$ cat src/rtl/iopad_dir_sched_if.sv
// Register-file <-> pad-sequencer signal bundle for iopad_dir_sched.
// rf_lock exists only when IOPAD_DIR_LOCK_EN is defined.
interface iopad_dir_sched_if #(
    parameter int NUM_PAD = 2
);
    logic [NUM_PAD-1:0] rf_oen_req;
    logic [NUM_PAD-1:0] rf_ren_req;
    logic [NUM_PAD-1:0] pad_oen;
    logic [NUM_PAD-1:0] pad_ren;
    logic               busy;
    logic [NUM_PAD-1:0] chg_done;
`ifdef IOPAD_DIR_LOCK_EN
    logic               rf_lock;

    modport master (
        output rf_oen_req, rf_ren_req, rf_lock,
        input  pad_oen, pad_ren, busy, chg_done
    );
    modport slave (
        input  rf_oen_req, rf_ren_req, rf_lock,
        output pad_oen, pad_ren, busy, chg_done
    );
`else
    modport master (
        output rf_oen_req, rf_ren_req,
        input  pad_oen, pad_ren, busy, chg_done
    );
    modport slave (
        input  rf_oen_req, rf_ren_req,
        output pad_oen, pad_ren, busy, chg_done
    );
`endif
endinterface

$ cat src/rtl/iopad_dir_sched.sv
// Round-robin pad direction/pull sequencer with a hi-Z, pull-off turnaround window.
// Optional IOPAD_DIR_LOCK_EN: rf_lock holds off new grants while asserted.
module iopad_dir_sched #(
    parameter int NUM_PAD  = 2,
    parameter int TURN_CYC = 4
) (
    input  logic              clk,
    input  logic              rst,
    iopad_dir_sched_if.slave  bus
);
    localparam int PTR_W = (NUM_PAD > 1) ? $clog2(NUM_PAD) : 1;

    typedef enum logic [2:0] {IDLE, SAFE, WAIT, APPLY, DRIVE, DONE} state_t;

    state_t             state, state_nxt;
    logic [PTR_W-1:0]   rr_ptr, gnt, pick;
    logic               pick_vld, grant, lock;
    logic [7:0]         cnt;
    logic               tgt_oen, tgt_ren;
    logic [NUM_PAD-1:0] oen, ren, pend, chg_done;
    logic               busy;
    int                 idx;

`ifdef IOPAD_DIR_LOCK_EN
    assign lock = bus.rf_lock;
`else
    assign lock = 1'b0;
`endif

    assign pend         = (bus.rf_oen_req ^ oen) | (bus.rf_ren_req ^ ren);
    assign bus.pad_oen  = oen;
    assign bus.pad_ren  = ren;
    assign bus.busy     = busy;
    assign bus.chg_done = chg_done;

    // Scan from the highest offset down so the nearest pending pad at/after rr_ptr wins.
    always_comb begin
        pick     = rr_ptr;
        pick_vld = 1'b0;
        idx      = 0;
        for (int i = NUM_PAD - 1; i >= 0; i--) begin
            idx = int'(rr_ptr) + i;
            if (idx >= NUM_PAD) idx = idx - NUM_PAD;
            if (pend[PTR_W'(idx)]) begin
                pick     = PTR_W'(idx);
                pick_vld = 1'b1;
            end
        end
    end

    always_comb begin
        state_nxt = state;
        grant     = 1'b0;
        case (state)
            IDLE: begin
                if (pick_vld && !lock) begin
                    grant     = 1'b1;
                    state_nxt = SAFE;
                end
            end
            SAFE:    state_nxt = WAIT;
            WAIT:    if (cnt == 8'd0) state_nxt = APPLY;
            APPLY:   state_nxt = tgt_oen ? DONE : DRIVE;
            DRIVE:   state_nxt = DONE;
            DONE:    state_nxt = IDLE;
            default: state_nxt = IDLE;
        endcase
    end

    always_ff @(posedge clk or posedge rst) begin
        if (rst) begin
            state    <= IDLE;
            rr_ptr   <= '0;
            cnt      <= '0;
            oen      <= '1;
            ren      <= '1;
            busy     <= 1'b0;
            chg_done <= '0;
        end else begin
            state    <= state_nxt;
            busy     <= (state_nxt != IDLE);
            chg_done <= '0;
            if (state_nxt == DONE) chg_done[gnt] <= 1'b1;
            case (state)
                SAFE: begin
                    oen[gnt] <= 1'b1;
                    ren[gnt] <= 1'b1;
                    cnt      <= 8'(TURN_CYC - 1);
                end
                WAIT: if (cnt != 8'd0) cnt <= cnt - 8'd1;
                // Pull settles first; driving is enabled one cycle later in DRIVE.
                APPLY: begin
                    ren[gnt] <= tgt_ren;
                    if (tgt_oen) oen[gnt] <= 1'b1;
                end
                DRIVE: oen[gnt] <= 1'b0;
                DONE:  rr_ptr <= (int'(gnt) == NUM_PAD - 1) ? '0 : gnt + 1'b1;
                default: ;
            endcase
        end
    end

    // Target is frozen at grant; later request edits are picked up by a new grant.
    always_ff @(posedge clk) begin
        if (grant) begin
            gnt     <= pick;
            tgt_oen <= bus.rf_oen_req[pick];
            tgt_ren <= bus.rf_ren_req[pick];
        end
    end
endmodule

$ cat src/flat_wrapper.sv
// flat-port wrapper written by rule: the top's interface ports become plain ports
module iopad_dir_sched_flat 
#(
    parameter int NUM_PAD  = 2,
    parameter int TURN_CYC = 4
)
  (clk, rst, bus_rf_oen_req, bus_rf_ren_req, bus_pad_oen, bus_pad_ren, bus_busy, bus_chg_done);
  iopad_dir_sched_if #(.NUM_PAD(NUM_PAD)) bus_i ();
  input  logic clk;
  input  logic rst;
  input wire logic [$bits(bus_i.rf_oen_req)-1:0] bus_rf_oen_req;
  input wire logic [$bits(bus_i.rf_ren_req)-1:0] bus_rf_ren_req;
  output wire logic [$bits(bus_i.pad_oen)-1:0] bus_pad_oen;
  output wire logic [$bits(bus_i.pad_ren)-1:0] bus_pad_ren;
  output wire logic [$bits(bus_i.busy)-1:0] bus_busy;
  output wire logic [$bits(bus_i.chg_done)-1:0] bus_chg_done;
  assign bus_i.rf_oen_req = bus_rf_oen_req;
  assign bus_i.rf_ren_req = bus_rf_ren_req;
  assign bus_pad_oen = bus_i.pad_oen;
  assign bus_pad_ren = bus_i.pad_ren;
  assign bus_busy = bus_i.busy;
  assign bus_chg_done = bus_i.chg_done;
  iopad_dir_sched #(.NUM_PAD(NUM_PAD), .TURN_CYC(TURN_CYC)) u_core (.clk(clk), .rst(rst), .bus(bus_i));
endmodule
$ cat config.mk
export PLATFORM = ihp-sg13g2
export DESIGN_NAME = iopad_dir_sched_flat
export DESIGN_NICKNAME = d
export VERILOG_FILES = /design/src/rtl/iopad_dir_sched_if.sv /design/src/rtl/iopad_dir_sched.sv /design/src/flat_wrapper.sv
export SDC_FILE = /design/constraint.sdc
export NUM_CORES = 1
export LEC_CHECK = 0
export BUFFER_PORTS_ARGS = -buffer_cell sg13g2_buf_2
export CORE_MARGIN = 17
export CORE_UTILIZATION = 40
export CTS_BUF_LIST = sg13g2_buf_2
export DETAILED_ROUTE_END_ITERATION = 6
export PLACE_DENSITY = 0.71
export SYNTH_ARGS = -nofsm -noshare
export SYNTH_HDL_FRONTEND = slang
export SYNTH_SLANG_ARGS = --single-unit
$ cat constraint.sdc
create_clock -name clk -period 2 [get_ports clk]
set_clock_uncertainty 0.1 [all_clocks]
set_input_delay 0.1 -clock clk [delete_from_list [all_inputs] [get_ports clk]]
set_output_delay 0.1 -clock clk [all_outputs]
set_load 0.01 [all_outputs]
Yosys cells after proc, flatten, opt, wreduce, memory -nomap -nowiden
Cells that the tools add are included.
Word-level totals
  flip-flop bits (word level): 22
  bits of input ports: 6
  output and inout bits: 7
Operators by class
  $add $sub $neg: 5
  order comparisons: 7
  reductions and logical operators: 10
  eq/ne operators: 8
  multiplexer cells: 30
  bitwise logic cells: 7
Operators by type and width (number)
  two-way mux 1 bit: 19
  one-hot mux 8 bit (2 select lines): 1
  one-hot mux 3 bit (5 select lines): 1
  == test 3 bit (second input constant): 3
  logical NOT 8 bit: 1
  two-way mux 8 bit: 1
  nonzero test 8 bit: 1
  subtractor 8 x 1 -> 8 bit (second input constant): 1
  == test 3 x 2 -> 1 bit (second input constant): 2
  less-than comparator 1 x 3 -> 1 bit (second input constant): 2
  two-way mux 3 bit: 2
  one-hot mux 2 bit (3 select lines): 1
  nonzero test 3 bit: 2
  less-than comparator 1 x 2 -> 1 bit (second input constant): 2
  two-way mux 2 bit: 2
  inequality test 2 x 1 -> 1 bit (second input constant): 2
  bitwise OR 2 bit: 2
  one-hot mux 2 bit (2 select lines): 1
  AND reduction 2 bit: 2
  nonzero test 2 bit: 2
  == test 3 x 1 -> 1 bit (second input constant): 1
  logical NOT 3 bit: 1
  adder 1 x 1 -> 2 bit (second input constant): 1
  bitwise AND 2 bit: 1
  11 further kinds: 13

Depth between registers and ports, before layout
Gate-level depths: netlist of the first run.
  depth after elaboration: 12
  depth in mapped cells: 6
  gate-level depth less buffers: 4

Worst setup path before layout of the first run
Ideal clock, no wire load.
  path type: reg-to-reg
  start point: register u_core.cnt[4]
  end point: register u_core.cnt[1]
  stages on the path, launching flop included: 5
  setup time: 132 ps
  clock period less this slack: 966 ps
  required time: 1768 ps
  path slack: 1034 ps
  arrival time: 734 ps
  path through: dfrbpq_1 -> nor4_2 -> nor2b_2 -> or2_2 -> a221oi_1
Between the ends
  word-level cells in the longest chain between the ends: 3
RTL lines
  from (decl): line iopad_dir_sched.sv:18  | logic [7:0] cnt;
  from (signal assigned): line iopad_dir_sched.sv:88  | cnt <= 8'(TURN_CYC - 1);
  from (signal assigned): line iopad_dir_sched.sv:90  | WAIT: if (cnt != 8'd0) cnt <= cnt - 8'd1;
  nonzero test 8 bit: line iopad_dir_sched.sv:90
  inequality test 2 x 1 -> 1 bit (no line)
  AND reduction 2 bit (no line)
No other way between the ends.
A chain may end at the register's enable or synchronous reset.

Worst setup path after layout of the first run
  start point: register u_core.state[1]
  end point: register u_core.cnt[5]
Between the ends
  word-level cells in the longest chain between the ends: 3
  elaborated cells on any way between the ends: 6
  those cells by class: 3 x eq/ne; 1 x mux; 2 x reduce/logical
RTL lines
  from (decl): line iopad_dir_sched.sv:15  | state_t state, state_nxt;
  from (signal assigned): line iopad_dir_sched.sv:80  | state <= state_nxt;
  == test 3 x 2 -> 1 bit / == test 3 x 1 -> 1 bit (equally long branches): line iopad_dir_sched.sv:84  | case (state)
  inequality test 2 x 1 -> 1 bit (no line) / nonzero test 2 bit (equally long branches)
  AND reduction 2 bit (no line)
Parallel ways exist; a longest one is shown, timed or not.

==> impl_metrics.ini, run 1 <==
[yosys]
netlist_area_um2 = 2010
ys_types = 27
yosys.area.top_type_share_pct = 53.5
seq_area_frac_synth_pct = 53.5
synth-seq-cells = 22
synth_top_cell_by_area = dfrbpq_1
syn_inst = 112
synth.avg_cell_area_um2 = 18.0
ys_warn_count = 1
yosys-top-cells-area = dfrbpq_1, mux2_1, o21ai_1

[route]
dr.pass1.iters = 3
vias = 781
wl_per_cell_um = 20.6
drc = 0
antenna_left = 0
first_iter_violations = 33
avgViaCountPerCell = 5.79
wl_um = 2790

[finish]
fin_nets = 141
n_antenna_cell = 0
area_growth_syn_to_layout_pct = 8.56
drive_gt1_share_pct = 19.3
final_cells = 135
nFillCells = 303

[outcome]
status = complete, no violations

[worst_setup_path]
path_class = reg2reg
crit_cells = 5
ff2ff_setup_slack_ns = 0.84
cp-start-kind = flop
cp_cell_sequence = nor2b_2 -> nand2b_2 -> buf_1 -> nor4_2 -> mux2_1
r2r_end = u_core.cnt[5]
r2r_start = u_core.state[1]
path_delay_family = simple AND/OR/NAND/NOR gates
end_kind = flop
arrival_ns = 1.14
cp_data_required_time_ns = 1.98
critical_path_buf_inv_count = 1
slowest_delay_ns = 0.26
crit_slowest_cell = dfrbpq_1
reg2regPathDepth = 5
cp_max_fo = 8

[global_routing]
first_global_vias = 857
antenna_found_initial = 0
grt-ovfl-total = 0
grt_max_degree = 9
grt_pass1_wl_um = 4910
gr-usage-all-layers_pct = 4.05

[clock_tree]
cts_tree = done
clockBufferDepth = 2
insertion_delay_ns = 0.19
cts_root_buf = buf_2
cts_made_buffers = 5
clk_pin_slew_ns = 0.06
cts_hold_buf = 0
numClockSinks = 22
cts_max_level = 2
cts_setup_buffers = 0
cts-resized-gates = 0

[placed_design]
portBuffers = 12
gp_congestion = 0.436
placed_cells = 128
place_hpwl_um = 2160

[power]
pwr-share-comb_pct = 30.4
p_switching_mw = 0.408
clock_power_share_pct = 9.5
leakagePower_nw = 170
powerDensity_nw_per_um2 = 665
switching_share_pct = 28.0
p_int_mw = 1.05
vdd_drop_max_v = 0.00456
power_frac_seq_pct = 60.1
power_mw = 1.45

[floorplanning]
die_h_um = 105
taps = 0
core_area_um2 = 4800
initial_core_util_pct = 42.0
die_area_um2 = 11000
ios = 13
die_width_um = 105
rows = 18

[sta]
max_slew.worst_pin.slew_ns = 0.233
finalMaxSlewViolations = 0
max_freq_mhz = 863
min_period_ns = 1.16
setup_viol = 0
period_share_pct = 57.9
hold_viol_final = 0
rsz0062_at_grt = false
drv_fanout = 0
relSlewSlack_pct = 90.7
finalSetupTns_ns = 0

[min_path]
min_path_type = in2async

[flow_run]
cap_violations = 0
## worst max-delay path by stage
stage                          startpoint             to
after floorplan             u_core.cnt[4]  u_core.cnt[1]
after CTS                 u_core.state[1]  u_core.cnt[5]
final                     u_core.state[1]  u_core.cnt[5]
after detailed placement  u_core.state[1]  u_core.cnt[5]
after global routing      u_core.state[1]  u_core.cnt[5]
after global placement    u_core.state[1]  u_core.cnt[5]
## placed cells by master (no fill, tap or decap), drive strengths merged
| master | instances |
|---|---|
| a21o | 4 |
| a21oi | 6 |
| a221oi | 1 |
| a22oi | 1 |
| and2 | 1 |
| buf | 22 |
| dfrbpq | 22 |
| inv | 11 |
| mux2 | 8 |
| nand2 | 7 |
| nand2b | 1 |
| nand3 | 4 |
| nor2 | 12 |
| nor2b | 6 |
| nor3 | 4 |
| nor4 | 3 |
| o21ai | 13 |
| or2 | 2 |
| or4 | 1 |
| tiehi | 3 |
| xnor2 | 1 |
| xor2 | 2 |
## cell type report
type / instances / area [um2] / share of cell area, %
Inverter: 9 / 49.0 / 2.24
Clock buffer: 5 / 45.4 / 2.07
Timing Repair Buffer: 17 / 145 / 6.64
Sequential cell: 22 / 1080 / 49.3
Tie cell: 3 / 21.8 / 0.996
Multi-Input combinational cell: 77 / 836 / 38.3
Clock inverter: 2 / 10.9 / 0.498
## power by group through the flow
stage / Sequential, mW / Combinational, mW / Clock [mW]
after global routing: 0.890 / 0.499 / 0.165
final: 0.874 / 0.442 / 0.138
after detailed placement: 0.886 / 0.447 / 0
after global placement: 0.880 / 0.428 / 0
after CTS: 0.875 / 0.449 / 0.146
after floorplan: 0.864 / 0.346 / 0
## synth_stat cells
cell,n
tiehi,1
xnor2_1,1
a21oi_1,6
inv_1,9
or2_1,1
nor3_1,3
and2_1,1
a21o_1,4
a22oi_1,1
a221oi_1,1
nand2_1,7
nor2b_1,4
buf_4,3
nand3_1,4
nor4_1,1
xor2_1,2
or2_2,1
nand2b_2,1
nor2_2,2
mux2_1,8
nor4_2,2
nor2b_2,2
nor3_2,1
or4_1,1
nor2_1,10
o21ai_1,13
dfrbpq_1,22
## registers in the layout, indices dropped and copies added (netlist names)
register	flops
u_core.cnt	8
u_core.state	3
u_core.bus.chg_done	2
u_core.bus.pad_oen	2
u_core.bus.pad_ren	2
u_core.bus.busy	1
u_core.gnt	1
u_core.rr_ptr	1
u_core.tgt_oen	1
u_core.tgt_ren	1
## cells by family (layout without fill, tap and decap cells)
logic type	after synthesis	count (layout)	synth area share, %
XOR/XNOR	3	3	2.16
flip-flops	22	22	53.5
other	1	3	0.360
AND/OR/NAND/NOR	41	41	19.8
buffers and inverters	12	33	4.59
AO/OA/AOI/OAI	25	25	12.3
multiplexers	8	8	7.21
## per-layer routing
| layer | wire length [um] | GRT usage, % | vias up |
|---|---|---|---|
| Metal4 | 36 | 0 | 0 |
| Metal1 | - | - | 442 |
| Metal5 | 0 | 0 | - |
| Metal3 | 1120 | 5.74 | 6 |
| Metal2 | 1630 | 11.1 | 333 |
## metrics by stage
step           hold WS, ns  util (%)  instance area (um2)  setup slack [ns]
5_1_grt             0.0603      45.5                 2190             0.761
2_1_floorplan        0.167         -                 2030              1.03
3_5_place_dp         0.193      44.4                 2130             0.870
4_1_cts             0.0707      45.5                 2190             0.844
6_report            0.0745      45.5                 2190             0.842
3_3_place_gp         0.190      44.4                 2130             0.914
Note: power is estimated with default switching activity, not from simulation.
==> run 2: changes to the inputs <==
Settings changed: PLACE_DENSITY 0.71 to 0.74.
Clock period 2 ns to 1 ns, I/O delays scaled along.
==> impl_metrics.ini, run 2 (synthesis gave the netlist of run 1 again) <==
[outcome]
status = complete, no violations

[finish]
drive_gt1_share_pct = 27.2
area_growth_syn_to_layout_pct = 20.4
fin_nets = 164
final_common_cell = buf_2
n_antenna_cell = 0
largest_reg_flops = 8
final_cells = 158
final_area_um2 = 2420
layout_common_cells = buf_2, dfrbpq_1, buf_1
nFillCells = 284
regMostFlops = u_core.cnt
top_regs = u_core.cnt: 8 flops, u_core.state: 3 flops

[route]
first_iter_violations = 93
vias = 912
wl_um = 3300
dr.pass1.iters = 4
wl_per_cell_um = 20.9
drc = 0
antenna_left = 0
avgViaCountPerCell = 5.77

[global_routing]
use_metal4_pct = 0
metal2_usage_pct = 12.4
first_global_vias = 900
grt_pass1_wl_um = 5420
grt_max_degree = 9
gr-usage-all-layers_pct = 4.56
grt.metal3_usage_pct = 6.61
antenna_found_initial = 0
grt-ovfl-total = 0
grt_busiest_layer = Metal2

[clock_tree]
clk_pin_slew_ns = 0.07
insertion_delay_ns = 0.21
clockBufferDepth = 2
cts_made_buffers = 5
numClockSinks = 22
cts_tree = done
cts_max_level = 2
cts_root_buf = buf_2
cts_hold_buf = 0

[worst_setup_path]
arrival_ns = 0.99
slowest_delay_ns = 0.23
end_kind = flop
critical_path_buf_inv_count = 1
cp_data_required_time_ns = 0.99
reg2regPathDepth = 5
path_class = reg2reg
cp_max_fo = 3
crit_slowest_cell = or4_1
cp_cell_sequence = or4_1 -> buf_2 -> nor3_2 -> o21ai_1 -> a21o_1
r2r_end = u_core.cnt[6]
cp-start-kind = flop
r2r_start = u_core.cnt[3]
ff2ff_setup_slack_ns = 0.0008
path_delay_family = simple AND/OR/NAND/NOR gates

[floorplanning]
die_area_um2 = 11000
core_area_um2 = 4800
ios = 13
initial_core_util_pct = 42.0
die_width_um = 105
rows = 18
taps = 0
die_h_um = 105

[power]
vdd_drop_max_v = 0.0113
powerDensity_nw_per_um2 = 1320
leakagePower_nw = 159

[sta]
setup_viol = 0
finalMaxSlewViolations = 0
max_freq_mhz = 1000
period_share_pct = 99.9
drv_fanout = 0
hold_ws_ns = 0.0308
relSlewSlack_pct = 92.1
max_slew.worst_pin.slew_ns = 0.198
min_period_ns = 0.999
hold_viol_final = 0
rsz0062_at_grt = true

[flow_run]
cap_violations = 0

[min_path]
min_to = u_core.tgt_oen
holdCritStartpoint = bus_rf_oen_req[1]
min_path_type = in2reg
min_path_cells = 3

[placed_design]
placed_cells = 143
place_area_um2 = 2270
portBuffers = 12
gp_congestion = 0.436
place_hpwl_um = 2410
-- run 2: stage by stage --
step	setup TNS [ns]	setup slack [ns]	utilization [%]	power, mW
final	0	0.000797	50.5	3.21
after global routing	-0.330	-0.0504	50.5	3.41
after CTS	0	0.00359	49.2	3.13
after detailed placement	-0.0329	-0.0112	47.2	2.83
after global placement	0	0.0310	47.2	2.78
after floorplan	0	0.0340	-	2.42
-- run 2: area by class of cell --
cell class / count / area (um2) / share of cell area [%]
clock buffers: 5 / 45.4 / 1.87
clock inverters: 2 / 10.9 / 0.449
inverters: 9 / 49.0 / 2.02
multi-input cells: 77 / 851 / 35.1
repair buffers: 40 / 363 / 15.0
flip-flops and latches: 22 / 1080 / 44.7
tie cells: 3 / 21.8 / 0.898
-- run 2: what timing repair did --
| action | 4_1_cts | 5_1_grt |
|---|---|---|
| endpoints found under the hold margin | 0 | 0 |
| pin swaps | 3 | 1 |
| resized for setup | 2 | 8 |
| endpoints found under the setup margin | 8 | 17 |
| setup buffers | 3 | 5 |
| gates cloned | 0 | 0 |
-- run 2: metal layers --
metal | vias to the layer above | wire length [um]
Metal1 | 488 | -
Metal2 | 414 | 1810
Metal3 | 10 | 1430
Metal4 | 0 | 53
Metal5 | - | 0
-- run 2: worst max path at each step --
stage	start	end	slack, ns	depth (start not counted)
6_report	u_core.cnt[3]	u_core.cnt[6]	0.0008	5
5_1_grt	u_core.state[1]	u_core.cnt[4]	-0.05	5
4_1_cts	u_core.state[0]	u_core.cnt[5]	0.004	4
3_5_place_dp	u_core.cnt[0]	u_core.cnt[1]	-0.01	4
2_1_floorplan	u_core.cnt[4]	u_core.cnt[1]	0.03	4
3_3_place_gp	u_core.cnt[0]	u_core.cnt[5]	0.03	3
-- run 2: worst min-delay path, stage by stage --
cell and delay, ns:
buf_2 0.05, mux2_1 0.09, mux2_1 0.10
-- run 2: report_power, final --
group / total (mW) / internal (mW) / switching, mW
clock network: 0.299 / 0.106 / 0.193
registers: 1.72 / 1.58 / 0.134
logic: 1.19 / 0.608 / 0.583
